===== config.mk =====
export PLATFORM = asap7
export DESIGN_NAME = path_tracer_flat
export DESIGN_NICKNAME = d
export VERILOG_FILES = /design/src/rtl/path_tracer_if.sv /design/src/rtl/path_tracer.sv /design/src/flat_wrapper.sv
export SDC_FILE = /design/constraint.sdc
export NUM_CORES = 1
export LEC_CHECK = 0
export BUFFER_PORTS_ARGS = -buffer_cell BUFx2_ASAP7_75t_R
export CORE_MARGIN = 1
export CORE_UTILIZATION = 35
export CORNER = BC
export CTS_BUF_LIST = BUFx8_ASAP7_75t_R BUFx16f_ASAP7_75t_R
export CTS_CLUSTER_DIAMETER = 25
export DETAILED_ROUTE_END_ITERATION = 6
export PLACE_DENSITY = 0.64
export SKIP_LAST_GASP = 1
export SLEW_MARGIN = 25
export SYNTH_ARGS = -nofsm -noshare
export SYNTH_HDL_FRONTEND = slang
export SYNTH_SLANG_ARGS = --single-unit

===== constraint.sdc =====
# times in ps, capacitances in fF
create_clock -name clk -period 270 [get_ports clk]
set_input_delay 40.5 -clock clk [delete_from_list [all_inputs] [get_ports clk]]
set_output_delay 40.5 -clock clk [all_outputs]
set_load 2 [all_outputs]

===== src/rtl/path_tracer_if.sv =====
// Stack pop port and forward-order move stream of the path tracer.
// master = path_tracer, slave = direction stack plus downstream path consumer.
interface path_tracer_if;
    logic       stk_empty;
    logic [1:0] stk_pop;
    logic       stk_do_pop;
    logic [1:0] dir_out;
    logic       out_valid;
    logic       out_ready;

    modport master (
        input  stk_empty, stk_pop, out_ready,
        output stk_do_pop, dir_out, out_valid
    );

    modport slave (
        output stk_empty, stk_pop, out_ready,
        input  stk_do_pop, dir_out, out_valid
    );
endinterface


===== src/rtl/path_tracer.sv =====
// Drains the direction stack, then replays the moves start-to-goal over a valid/ready stream.
// Optional coordinate tracking of the rat is enabled with `define PATH_TRACER_COORD_EN.
module path_tracer #(
    parameter int DEPTH = 256,
    parameter int CW    = 4
) (
    input  logic             clk,
    input  logic             rst,
    input  logic             start,
    path_tracer_if.master    bus,
    output logic [CW-1:0]    x,
    output logic [CW-1:0]    y,
    output logic             busy,
    output logic             done
);
    localparam int CNT_W = $clog2(DEPTH + 1);
    localparam int IDX_W = $clog2(DEPTH);
    localparam logic [CNT_W-1:0] CNT_ONE  = CNT_W'(1);
    localparam logic [CNT_W-1:0] CNT_FULL = CNT_W'(DEPTH);
    localparam logic [IDX_W-1:0] IDX_ONE  = IDX_W'(1);
    localparam logic [IDX_W-1:0] IDX_ZERO = {IDX_W{1'b0}};

    typedef enum logic [2:0] {
        IDLE    = 3'd0,
        POP_REQ = 3'd1,
        POP_CAP = 3'd2,
        EMIT    = 3'd3,
        DONE    = 3'd4
    } state_t;

    state_t            state_r;
    state_t            state_nxt_s;
    logic [CNT_W-1:0]  count_r;
    logic [IDX_W-1:0]  idx_r;
    logic [1:0]        buf_r [DEPTH];
    logic              drain_end_s;
    logic              hs_s;
    logic              restart_s;

    // Draining also stops once the buffer is full, whatever the stack says.
    assign drain_end_s = bus.stk_empty || (count_r == CNT_FULL);
    assign hs_s        = (state_r == EMIT) && bus.out_ready;
    assign restart_s   = start && ((state_r == IDLE) || (state_r == DONE));

    // State register.
    always_ff @(posedge clk) begin
        if (rst) begin
            state_r <= IDLE;
        end else begin
            state_r <= state_nxt_s;
        end
    end

    // Next-state logic.
    always_comb begin
        state_nxt_s = state_r;
        case (state_r)
            IDLE:    state_nxt_s = start ? POP_REQ : IDLE;
            POP_REQ: begin
                if (drain_end_s) begin
                    state_nxt_s = (count_r == {CNT_W{1'b0}}) ? DONE : EMIT;
                end else begin
                    state_nxt_s = POP_CAP;
                end
            end
            POP_CAP: state_nxt_s = POP_REQ;
            EMIT:    state_nxt_s = (hs_s && (idx_r == IDX_ZERO)) ? DONE : EMIT;
            DONE:    state_nxt_s = start ? POP_REQ : DONE;
            default: state_nxt_s = IDLE;
        endcase
    end

    // Output decode.
    always_comb begin
        bus.stk_do_pop = 1'b0;
        bus.out_valid  = 1'b0;
        bus.dir_out    = 2'b00;
        busy           = 1'b0;
        done           = 1'b0;
        case (state_r)
            IDLE:    busy = 1'b0;
            POP_REQ: begin
                busy           = 1'b1;
                bus.stk_do_pop = !drain_end_s;
            end
            POP_CAP: busy = 1'b1;
            EMIT: begin
                busy          = 1'b1;
                bus.out_valid = 1'b1;
                bus.dir_out   = buf_r[idx_r];
            end
            DONE:    done = 1'b1;
            default: busy = 1'b0;
        endcase
    end

    // Drain counter and replay index; replay runs from the oldest move (highest index) down.
    always_ff @(posedge clk) begin
        if (rst) begin
            count_r <= {CNT_W{1'b0}};
            idx_r   <= IDX_ZERO;
        end else begin
            case (state_r)
                IDLE, DONE: begin
                    if (start) begin
                        count_r <= {CNT_W{1'b0}};
                        idx_r   <= IDX_ZERO;
                    end
                end
                POP_REQ: begin
                    if (drain_end_s) begin
                        idx_r <= IDX_W'(count_r - CNT_ONE);
                    end
                end
                POP_CAP: count_r <= count_r + CNT_ONE;
                EMIT: begin
                    if (hs_s && (idx_r != IDX_ZERO)) begin
                        idx_r <= idx_r - IDX_ONE;
                    end
                end
                default: count_r <= count_r;
            endcase
        end
    end

    // Move buffer; buf_r[0] receives the stack top (the final move of the path).
    always_ff @(posedge clk) begin
        if (!rst && (state_r == POP_CAP)) begin
            buf_r[count_r[IDX_W-1:0]] <= bus.stk_pop;
        end
    end

`ifdef PATH_TRACER_COORD_EN
    localparam logic [CW-1:0] CO_ONE = CW'(1);
    logic [CW-1:0] x_r;
    logic [CW-1:0] y_r;

    // Rat position; arithmetic wraps modulo 2^CW by design.
    always_ff @(posedge clk) begin
        if (rst || restart_s) begin
            x_r <= {CW{1'b0}};
            y_r <= {CW{1'b0}};
        end else if (hs_s) begin
            case (buf_r[idx_r])
                2'b00:   y_r <= y_r - CO_ONE;
                2'b01:   x_r <= x_r + CO_ONE;
                2'b10:   x_r <= x_r - CO_ONE;
                2'b11:   y_r <= y_r + CO_ONE;
                default: x_r <= x_r;
            endcase
        end
    end

    assign x = x_r;
    assign y = y_r;
`else
    logic unused_restart_s;
    assign unused_restart_s = restart_s;
    assign x = {CW{1'b0}};
    assign y = {CW{1'b0}};
`endif

endmodule

===== src/flat_wrapper.sv =====
// flat-port wrapper written by rule: the top's interface ports become plain ports
module path_tracer_flat 
#(
    parameter int DEPTH = 256,
    parameter int CW    = 4
)
  (clk, rst, start, x, y, busy, done, bus_stk_empty, bus_stk_pop, bus_out_ready, bus_stk_do_pop, bus_dir_out, bus_out_valid);
  path_tracer_if bus_i ();
  input  logic clk;
  input  logic rst;
  input  logic start;
  output logic [CW-1:0] x;
  output logic [CW-1:0] y;
  output logic busy;
  output logic done;
  input wire logic [$bits(bus_i.stk_empty)-1:0] bus_stk_empty;
  input wire logic [$bits(bus_i.stk_pop)-1:0] bus_stk_pop;
  input wire logic [$bits(bus_i.out_ready)-1:0] bus_out_ready;
  output wire logic [$bits(bus_i.stk_do_pop)-1:0] bus_stk_do_pop;
  output wire logic [$bits(bus_i.dir_out)-1:0] bus_dir_out;
  output wire logic [$bits(bus_i.out_valid)-1:0] bus_out_valid;
  assign bus_i.stk_empty = bus_stk_empty;
  assign bus_i.stk_pop = bus_stk_pop;
  assign bus_i.out_ready = bus_out_ready;
  assign bus_stk_do_pop = bus_i.stk_do_pop;
  assign bus_dir_out = bus_i.dir_out;
  assign bus_out_valid = bus_i.out_valid;
  path_tracer #(.DEPTH(DEPTH), .CW(CW)) u_core (.clk(clk), .rst(rst), .start(start), .bus(bus_i), .x(x), .y(y), .busy(busy), .done(done));
endmodule

==> results of run 1 <==
-- final cells by class --
class	instances	area share
Clock inverter	16	0.00354
Tie cell	8	0.000834
Timing Repair Buffer	218	0.0563
Multi-Input combinational cell	2178	0.504
Sequential cell	540	0.375
Inverter	102	0.0117
Clock buffer	39	0.0267
Tap cell	308	0.0214
-- flip-flops by register name (all words and copies together) (netlist names), named ones only --
signal	count
u_core.state_r	3
u_core.idx_r	8
u_core.buf_r	512
u_core.count_r	9
-- cell usage in the layout (no fill, tap or decap), types with 4 or more instances in the layout --
master,synthesis,layout
OA33x2,13,13
NOR2x2,58,72
OA211x2,139,139
OR2x2,127,125
BUFx6f,18,65
INVx3,5,8
INVx1,97,97
BUFx2,171,19
DFFHQNx1,540,533
NOR2x1,668,654
TIELOx1,1,8
AND4x1,8,7
OA21x2,45,45
AO221x1,15,15
BUFx3,31,123
BUFx8,0,9
BUFx12f,6,4
DFFHQNx2,0,5
AO33x2,12,12
AOI211x1,55,55
AND2x2,89,89
NAND2x1,188,187
OA222x2,4,4
AND3x1,8,8
OAI22x1,5,5
OR3x1,39,37
OAI21x1,49,49
OA221x2,4,4
BUFx16f,0,30
AOI21x1,14,14
INVx2,0,7
AO21x1,592,592
OR4x1,26,25
-- where the power goes --
| group | total, mW | switching (mW) | leakage [nW] | internal [mW] |
|---|---|---|---|---|
| Sequential | 3.04 | 0.0149 | 68.3 | 3.02 |
| Clock | 2.34 | 1.13 | 12.1 | 1.21 |
| Combinational | 0.743 | 0.397 | 207 | 0.346 |
-- through the flow --
stage / std cells / hold slack, ps / worst slack, ps / setup TNS (ps) / power [mW]
6_report: 3409 / 8.24 / -140 / -296 / 6.13
5_1_grt: 3409 / 3.75 / -147 / -348 / 6.25
4_1_cts: 3407 / 3.12 / -136 / -274 / 6.14
3_5_place_dp: 3332 / 44.3 / -57.9 / -115 / 3.87
3_3_place_gp: 3332 / 44.7 / -55.4 / -110 / 3.87
2_1_floorplan: 3057 / 43.3 / 2.65 / 0 / 3.73
-- timing repair --
| action | CTS | global route |
|---|---|---|
| resized for setup | 22 | 25 |
| endpoints found under the hold margin | 26 | 0 |
| setup buffers | 9 | 2 |
| pin swaps | 3 | 1 |
| endpoints found under the setup margin | 4 | 61 |
| hold buffers | 11 | 0 |
-- critical path, cell delays in order (launching register included) --
cell and delay [ps]:
DFFHQNx3 48, BUFx6f 18, CKINVDCx8 13, BUFx12f 20
BUFx6f 17, OAI21x1 8, AO221x1 24, OAI22x1 10
AO221x1 29, OA211x2 26, OR4x1 26, OAI21x1 11
BUFx2 20
-- logic make-up (layout without fill, tap and decap cells) --
kind of cell,count (synthesis),after routing,synth area share
other,1,8,0.000111
xor gates and xnor gates,4,4,0.00167
buffers and inverters,331,375,0.0620
DFF,540,540,0.401
AOI/OAI and AO/OA,955,955,0.252
and+or+nand+nor,1219,1219,0.283
-- final timing paths --
check                                      start                        endpoint  cells after the start  slack [ps]
hold / removal                    bus_stk_pop[1]  u_core.buf_r[244][1]$_DFFE_PP_                      2           8
hold reg to reg   u_core.buf_r[241][0]$_DFFE_PP_  u_core.buf_r[241][0]$_DFFE_PP_                      2          45
setup reg to reg    u_core.state_r[0]$_SDFF_PP0_  u_core.buf_r[132][1]$_DFFE_PP_                     10          -7
setup / recovery                            flop                  bus_dir_out[0]                     12        -140
-- metal layers --
layer | wire length [um] | GRT usage | up-vias
M1 | - | - | 10297
M2 | 3870 | 0.216 | 14790
M3 | 4320 | 0.170 | 1271
M4 | 727 | 0.0103 | 70
M5 | 94 | 0.00873 | 0
M6 | 0 | 0 | 0
M7 | 0 | 0 | -
==> results.tsv, run 1 <==
stage	metric	value	unit
status	status	complete, but fails checks	
status	failing checks	setup timing	
floorplan	DIE AREA	0.00126	mm^2
global_route	vias in the first global route	23389	
layout	Area Growth Syn to Fin	6.99	%
placed_design	Placed Area	403	um^2
timing	unrepaired setup endpoints after global routing	yes	
placed_design	Final GP Congestion	0.560	
floorplan	# rows	123	
setup_path	data arrival time of the worst path	369	ps
route	First-pass DRT Iterations	4	
timing	Setup-failing EPs final	7	
layout	nets	3085	
clocking	Clock Sink Count	540	
timing	Max transition margin	0.510	
timing	worst setup margin	-140	ps
timing	fin crit share	1.52	
floorplan	Initial Util	0.353	
clocking	CTS tree	done	
clocking	H-tree depth	1	
clocking	Root Driver	BUFx8	
timing	Setup Skew	11.9	ps
setup_path	CP Class	flop to output pin	
synth	Gate Count Post-Synth	3050	
timing	Worst-Margin Slew	157	ps
layout	Seq. cell area	158	um^2
layout	final instance area	420	um^2
setup_path	crit start category	flop	
floorplan	Die Ht	35.5	um
synth	top-count cell post-synth	NOR2x1	
timing	Hold Fails Final Rpt	0	
route	total wire length	9010	um
layout	area occupied by multi-input gates	212	um^2
timing	Fmax	2440	MHz
job	max-cap viol count	0	
synth	Synth Cell Area	392	um^2
route	DRT iter0 DRCs	525	
global_route	pin count of the biggest net entering global routing	51	
clocking	Max Root-Sink Buffers	3	
floorplan	Die W	35.5	um
synth	top cells by count, synth	668 x NOR2x1, 592 x AO21x1, 540 x DFFHQNx1	
route	DRC viols	0	
layout	ANT cells	0	
synth	Synth Warn #	1	
synth	fraction of registers with async set/reset	0	
layout	FILL cells	5198	
route	WL per Instance	2.64	um
synth	synth top area cells	DFFHQNx1 40%, NOR2x1 15%, AO21x1 13%	
global_route	Total GRT Usage	0.0838	
route	Routed Antenna Nets	0	
pwr	Max VDD drop	7700	uV
synth	Synth area leader	DFFHQNx1	
timing	max-slew violations	0	
floorplan	CORE AREA	0.00111	mm^2
placed_design	input/output buffers	12	
placed_design	post-DP HPWL	5920	um
setup_path	Setup crit end kind	output pin	
setup_path	CP max FO	16	
clocking	clock slew at reported path FFs	15	ps
route	vias per inst	7.75	
layout	share of layout cells above drive strength 1	0.259	
pwr	Leak Pwr	287	nW
clocking	Worst-Skew Late Latency	83	ps
global_route	grt ovf	0	
floorplan	Ports	21	
timing	Min Clock Period, post-route	410	ps
pwr	PwrDens	14600	mW/mm^2
clocking	total CTS buffers	30	
synth	ys flop type	DFFHQNx1	
global_route	global-route wire length before repair	13500	um
hold_path	worst hold-check path type	primary input to flop	
layout	Final Core Density	0.378	
setup_path	CP Data Required Time	230	ps
synth	number of synthesized register bits	540	
synth	top-area cell type share of the netlist area	0.401	
route	number of vias in the routed layout	26428	
synth	library cells used by synthesis	42	
synth	Avg Cell Area, Syn	0.129	um^2
synth	sequential share of the synthesized area	0.401	
(Power assumes the default switching activity.)
==> inputs of run 2 (changes only) <==
==> constraint.sdc (replaced) <==
# times in ps, capacitances in fF
create_clock -name clk -period 270 [get_ports clk]
set_input_delay 13.5 -clock clk [delete_from_list [all_inputs] [get_ports clk]]
set_output_delay 13.5 -clock clk [all_outputs]
set_load 2 [all_outputs]
==> run 2 against run 1 <==
  * The run still ends with setup timing unresolved
  * Utilization down 0.12 points
  * Clock skew is 2.1 ps lower
  * Largest power group unchanged
  * Cell count is essentially flat
  * Fmax is 8.9% higher
  * First-iteration DRC count increased by 3.0%
  * Via count about the same
  * Register-to-register slack better by 12 ps
  * Die area unchanged
==> results.tsv, run 2 (synthesis results as in run 1) <==
stage	metric	value	unit	change
global_route	vias in the first global route	23205		was 23389
clocking	total CTS buffers	28		was 30
global_route	global-route wire length before repair	13300	um	was 13500 um
clocking	Setup Buffers After CTS	0		was 9
job	max-cap viol count	0		unchanged
setup_path	data arrival time of the worst path	363	ps	was 369 ps
route	WL per Instance	2.63	um	was 2.64 um
clocking	clock slew at reported path FFs	15	ps	about the same
route	First-pass DRT Iterations	4		unchanged
timing	Fmax	2660	MHz	was 2440 MHz
setup_path	Buf/Inv on CP	4		was 5
timing	Min Clock Period, post-route	376	ps	was 410 ps
placed_design	post-DP HPWL	5840	um	was 5920 um
setup_path	R2R Setup Slk	5	ps	was -7 ps
pwr	Leak Pwr	285	nW	was 287 nW
placed_design	# placed instances	3334		was 3332
clocking	Clock Sink Count	540		unchanged
setup_path	cell breakdown of the critical path	BUFx12f > INVx8 > BUFx12f > AO21x1 > AO21x1 > OA211x2 > AO221x1 > OA211x2 > OR4x1 > OAI21x1 > BUFx3		was BUFx6f > CKINVDCx8 > BUFx12f > BUFx6f > OAI21x1 > AO221x1 > OAI22x1 > AO221x1 > OA211x2 > OR4x1 > OAI21x1 > BUFx2
setup_path	CP Class	flop to output pin		unchanged
timing	unrepaired setup endpoints after global routing	yes		unchanged
layout	most common cell after layout, fill and taps aside	NOR2x1		unchanged
setup_path	slowest stage delay, CP	52	ps	was 48 ps
clocking	Max Root-Sink Buffers	3		unchanged
floorplan	Die W	35.5	um	unchanged
floorplan	Ports	21		unchanged
timing	Hold Fails Final Rpt	0		unchanged
floorplan	Initial Util	0.353		unchanged
route	number of vias in the routed layout	26409		was 26428
setup_path	R2R cell count	9		was 10
pwr	Max VDD drop	7350	uV	was 7700 uV
hold_path	Worst Hold End	u_core.count_r[7]$_SDFFE_PP0P_		was u_core.buf_r[244][1]$_DFFE_PP_
pwr	PwrDens	14400	mW/mm^2	was 14600 mW/mm^2
layout	nets	3089		was 3085
setup_path	Reg-to-Reg End	u_core.buf_r[90][1]$_DFFE_PP_		was u_core.buf_r[132][1]$_DFFE_PP_
hold_path	worst hold-check path type	primary input to flop		unchanged
layout	Cell Count, Final, Fillers Out	3411		was 3409
hold_path	hold depth	7		was 2
timing	Setup Skew	9.82	ps	was 11.9 ps
clocking	CTS tree	done		unchanged
timing	max-slew violations	0		unchanged
hold_path	Hold Path Origin	start		was bus_stk_pop[1]
route	DRC viols	0		unchanged
route	DRT iter0 DRCs	541		was 525
floorplan	Die Ht	35.5	um	unchanged
layout	max reg flops	512		unchanged
timing	worst setup margin	-106	ps	was -140 ps
layout	Final Core Density	0.377		was 0.378
clocking	Worst-Skew Late Latency	79	ps	was 83 ps
status	status	complete, but fails checks		unchanged
global_route	grt ovf	0		unchanged
layout	commonest cells after routing, fill and taps aside	668 x NOR2x1, 592 x AO21x1, 538 x DFFHQNx1		was 654 x NOR2x1, 592 x AO21x1, 533 x DFFHQNx1
global_route	Total GRT Usage	0.0829		was 0.0838
setup_path	CP max stage cell	DFFHQNx3		unchanged
setup_path	R2R Path Start	u_core.state_r[1]$_SDFF_PP0_		was u_core.state_r[0]$_SDFF_PP0_
timing	setup TNS	-210	ps	was -296 ps
timing	Setup-failing EPs final	2		was 7
route	total wire length	8980	um	was 9010 um
route	Routed Antenna Nets	0		unchanged
layout	share of layout cells above drive strength 1	0.251		was 0.259
placed_design	Final GP Congestion	0.561		was 0.560
timing	fin crit share	1.39		was 1.52
setup_path	CP Data Required Time	257	ps	was 230 ps
placed_design	input/output buffers	12		unchanged
timing	Max transition margin	0.463		was 0.510
layout	Area Growth Syn to Fin	6.66	%	was 6.99%
timing	Worst-Margin Slew	172	ps	was 157 ps
setup_path	CP max FO	23		was 16
global_route	pin count of the biggest net entering global routing	64		was 51
floorplan	CORE AREA	0.00111	mm^2	unchanged
status	failing checks	setup timing		unchanged
route	vias per inst	7.74		was 7.75
floorplan	DIE AREA	0.00126	mm^2	unchanged
placed_design	Setup WS pre-CTS	-25.7	ps	was -57.9 ps
clocking	H-tree depth	1		unchanged
setup_path	Setup crit end kind	output pin		unchanged
clocking	Root Driver	BUFx8		unchanged
pwr	Power Total	6.02	mW	was 6.13 mW
floorplan	# rows	123		unchanged
layout	ANT cells	0		unchanged
setup_path	crit start category	flop		unchanged
setup_path	cell family with most CP delay	compound AO/OA/AOI/OAI gates		unchanged
==> run 2: how the worst max path moves through the flow <==
stage | startpoint | endpoint | slack [ps] | depth (start not counted)
6_report | flop | bus_dir_out[0] | -106 | 11
5_1_grt | flop | bus_dir_out[0] | -118 | 11
4_1_cts | flop | bus_dir_out[1] | -105 | 11
3_5_place_dp | flop | bus_dir_out[0] | -26 | 11
3_3_place_gp | flop | bus_dir_out[0] | -27 | 11
2_1_floorplan | u_core.state_r[1]$_SDFF_PP0_ | u_core.buf_r[255][1]$_DFFE_PP_ | 16 | 10
==> run 2: stage by stage <==
stage	hold WS (ps)	area [um^2]
final	9.79	419
after global routing	6.59	419
after detailed placement	34.5	403
after floorplan	18.4	393
after CTS	0.661	418
after global placement	34.4	403
==> run 2: final cells by class <==
| type | count | area (um^2) |
|---|---|---|
| multi-input cells | 2178 | 211 |
| clock buffers | 37 | 10.7 |
| flip-flops and latches | 540 | 158 |
| fillers | 5131 | 692 |
| well taps | 308 | 8.98 |
| repair buffers | 224 | 24.6 |
| clock inverters | 14 | 1.09 |
| tie cells | 8 | 0.350 |
| inverters | 102 | 4.71 |
==> run 2: where the power goes <==
part | internal (mW) | switching (mW) | total, mW | leakage, nW
clock network | 1.14 | 1.09 | 2.24 | 11.3
logic | 0.351 | 0.397 | 0.748 | 206
registers | 3.02 | 0.0155 | 3.04 | 68.1
==> run 2: metal layers <==
metal | up-vias | share of wire | wire, um | global-route usage
M4 | 69 | 0.080 | 718 | 0.0117
M3 | 1153 | 0.49 | 4360 | 0.170
M6 | 0 | 0 | 0 | 0
M2 | 14881 | 0.42 | 3810 | 0.211
M7 | - | 0 | 0 | 0
M1 | 10304 | - | - | -
M5 | 2 | 0.011 | 99 | 0.00782
==> run 2: worst min-delay path, cell delays in order <==
cell and delay, ps:
BUFx2 10, BUFx2 11, BUFx2 11, BUFx2 12, AND3x1 21, OR4x1 14
NAND2x1 5
==> run 2: timing repair <==
item / 4_1_cts / 5_1_grt
hold endpoints to repair: 60 / 0
cloned: 0 / 2
endpoints found under the setup margin: 2 / 2
resized for setup: 17 / 8
hold buffers: 24 / 0
pin swaps: 1 / 6
==> inputs of run 3 (changes only) <==
Settings changed: CORE_UTILIZATION 35 to 57, CTS_BUF_LIST BUFx8_ASAP7_75t_R BUFx16f_ASAP7_75t_R to unset, PLACE_DENSITY 0.64 to 0.89.
==> run 3 against run 2 <==
  * The run still ends with setup timing unresolved
  * Routed wire length decreased by 4.8%
  * Clock power decreased by 3%
  * First-iteration DRC count increased by 28%
  * Combinational power decreased by 2%
  * Count of clock-buffer cells in the layout increased by 5
  * Register-to-register slack about the same
  * Largest cell class unchanged
==> results.tsv, run 3 (synthesis results as in run 1) <==
stage	metric	value	unit	change
setup_path	CP Data Required Time	257	ps	about the same
timing	Min Clock Period, post-route	376	ps	about the same
layout	Cell Count, Final, Fillers Out	3319		was 3411
timing	Max transition margin	0.327		was 0.463
pwr	PwrDens	14400	mW/mm^2	about the same
clocking	Max Root-Sink Buffers	3		unchanged
floorplan	CORE AREA	679	um^2	was 0.00111 mm^2
route	DRC viols	0		unchanged
route	total wire length	8550	um	was 8980 um
global_route	grt ovf	0		unchanged
job	max-cap viol count	0		unchanged
clocking	total CTS buffers	27		was 28
global_route	Total GRT Usage	0.126		was 0.0829
placed_design	Placed Area	400	um^2	was 403 um^2
setup_path	Buf/Inv on CP	3		was 4
global_route	vias in the first global route	24711		was 23205
global_route	global-route wire length before repair	13100	um	was 13300 um
timing	worst setup margin	-106	ps	about the same
timing	Fmax	2660	MHz	about the same
global_route	M4 GRT Util	0.0246		was 0.0117
setup_path	CP max FO	8		was 23
layout	most common cell after layout, fill and taps aside	NOR2x1		unchanged
setup_path	data arrival time of the worst path	362	ps	was 363 ps
pwr	Power Total	5.95	mW	was 6.02 mW
placed_design	Final GP Congestion	0.600		was 0.561
floorplan	Die W	28.2	um	was 35.5 um
layout	max reg flops	512		unchanged
floorplan	Ports	21		unchanged
layout	ANT cells	0		unchanged
layout	FILL cells	3037		was 5131
setup_path	CP max stage cell	DFFHQNx3		unchanged
hold_path	worst hold-check path type	primary input to flop		unchanged
global_route	M3 Use GR	0.268		was 0.170
layout	share of layout cells above drive strength 1	0.247		was 0.251
route	wire length on M2	2800	um	was 3810 um
timing	Setup Skew	9.36	ps	was 9.82 ps
setup_path	R2R Path Start	u_core.state_r[1]$_SDFF_PP0_		unchanged
clocking	Worst-Skew Late Latency	77	ps	was 79 ps
setup_path	slowest stage delay, CP	67	ps	was 52 ps
clocking	clock slew at reported path FFs	18	ps	was 15 ps
floorplan	Initial Util	0.578		was 0.353
timing	Worst-Margin Slew	215	ps	was 172 ps
clocking	Clock Sink Count	540		unchanged
setup_path	cell breakdown of the critical path	BUFx6f > BUFx6f > AND2x4 > AO21x1 > AO21x1 > OA211x2 > AO221x1 > OA211x2 > OR4x1 > OAI21x1 > BUFx3		was BUFx12f > INVx8 > BUFx12f > AO21x1 > AO21x1 > OA211x2 > AO221x1 > OA211x2 > OR4x1 > OAI21x1 > BUFx3
route	Routed M3 length	4310	um	was 4360 um
global_route	GR Util M2	0.297		was 0.211
setup_path	CP Class	flop to output pin		unchanged
global_route	gr busiest metal	M2		unchanged
placed_design	Setup WS pre-CTS	-19.7	ps	was -25.7 ps
floorplan	Die Ht	28.2	um	was 35.5 um
route	Routed Antenna Nets	0		unchanged
route	WL per Instance	2.58	um	was 2.63 um
timing	unrepaired setup endpoints after global routing	yes		unchanged
route	vias per inst	8.16		was 7.74
floorplan	DIE AREA	797	um^2	was 0.00126 mm^2
timing	fin crit share	1.39		about the same
status	failing checks	setup timing		unchanged
setup_path	cell family with most CP delay	compound AO/OA/AOI/OAI gates		unchanged
timing	Setup-failing EPs final	2		unchanged
layout	nets	3068		was 3089
status	status	complete, but fails checks		unchanged
route	First-pass DRT Iterations	6		was 4
hold_path	Hold Path Origin	bus_stk_pop[0]		was start
pwr	Leak Pwr	282	nW	was 285 nW
clocking	Root Driver	BUFx8		unchanged
layout	commonest cells after routing, fill and taps aside	668 x NOR2x1, 592 x AO21x1, 537 x DFFHQNx1		was 668 x NOR2x1, 592 x AO21x1, 538 x DFFHQNx1
route	number of vias in the routed layout	27098		was 26409
route	M4 wire len	1250	um	was 718 um
timing	Hold Fails Final Rpt	0		unchanged
clocking	H-tree depth	1		unchanged
layout	Area Growth Syn to Fin	5.44	%	was 6.66%
global_route	pin count of the biggest net entering global routing	85		was 64
pwr	Max VDD drop	6450	uV	was 7350 uV
layout	final instance area	414	um^2	was 419 um^2
placed_design	# placed instances	3244		was 3334
layout	area occupied by multi-input gates	211	um^2	about the same
route	DRT iter0 DRCs	690		was 541
layout	Seq. cell area	158	um^2	about the same
placed_design	post-DP HPWL	5680	um	was 5840 um
timing	max-slew violations	0		unchanged
setup_path	Setup crit end kind	output pin		unchanged
placed_design	input/output buffers	12		unchanged
clocking	CTS tree	done		unchanged
floorplan	# rows	96		was 123
setup_path	crit start category	flop		unchanged
## run 3: cell types whose count changed in the layout (fill, tap and decap cells not counted), moves of 2 or more
cell	delta
BUFx3	-24
BUFx6f	+19
BUFx12f	-11
BUFx12	+8
BUFx16f	-5
BUFx8	-5
INVx1	-4
INVx2	-4
BUFx4f	+3
INVx3	-2
## run 3: stage by stage
step / hold slack (ps) / util / TNS [ps]
after floorplan: 18.4 / - / 0
final: 0.0725 / 0.609 / -211
after global routing: 3.15 / 0.609 / -231
after detailed placement: 34.9 / 0.589 / -39.4
after global placement: 34.2 / 0.589 / -38.6
after CTS: 0.500 / 0.609 / -207
## run 3: power breakdown
group	internal [mW]	switching (mW)
sequential	3.02	0.0173
combinational	0.338	0.393
clock	1.12	1.05
## run 3: cell type report
class                      count  area share
sequential                   540       0.381
tie                            8    0.000846
inverter                     102      0.0113
clock inverter                 4     0.00144
timing repair buffer         204      0.0537
clock buffer                  42      0.0259
tap                          241      0.0170
multi-input combinational   2178       0.509
## run 3: repair_timing
item / CTS / global route
setup endpoints to repair: 2 / 3
hold endpoints to repair: 75 / 2
hold buffers: 18 / 1
cloned: 1 / 1
setup buffers: 5 / 3
pin swaps: 1 / 1
gates resized for setup: 7 / 4
## run 3: layer usage
layer | part of all wire | vias up
M6 | 0.00035 | 0
M2 | 0.33 | 14592
M1 | - | 10257
M7 | 0 | -
M3 | 0.50 | 2073
M5 | 0.022 | 2
M4 | 0.15 | 174
## run 3: path summary, 6_finish.rpt
check / endpoint / slack (ps) / depth (start not counted)
worst max-delay path: bus_dir_out[0] / -106 / 11
worst min-delay path: u_core.buf_r[164][0]$_DFFE_PP_ / 0.07 / 2
worst max register to register: u_core.buf_r[108][0]$_DFFE_PP_ / 4 / 9
worst min register to register: u_core.buf_r[240][0]$_DFFE_PP_ / 45 / 2
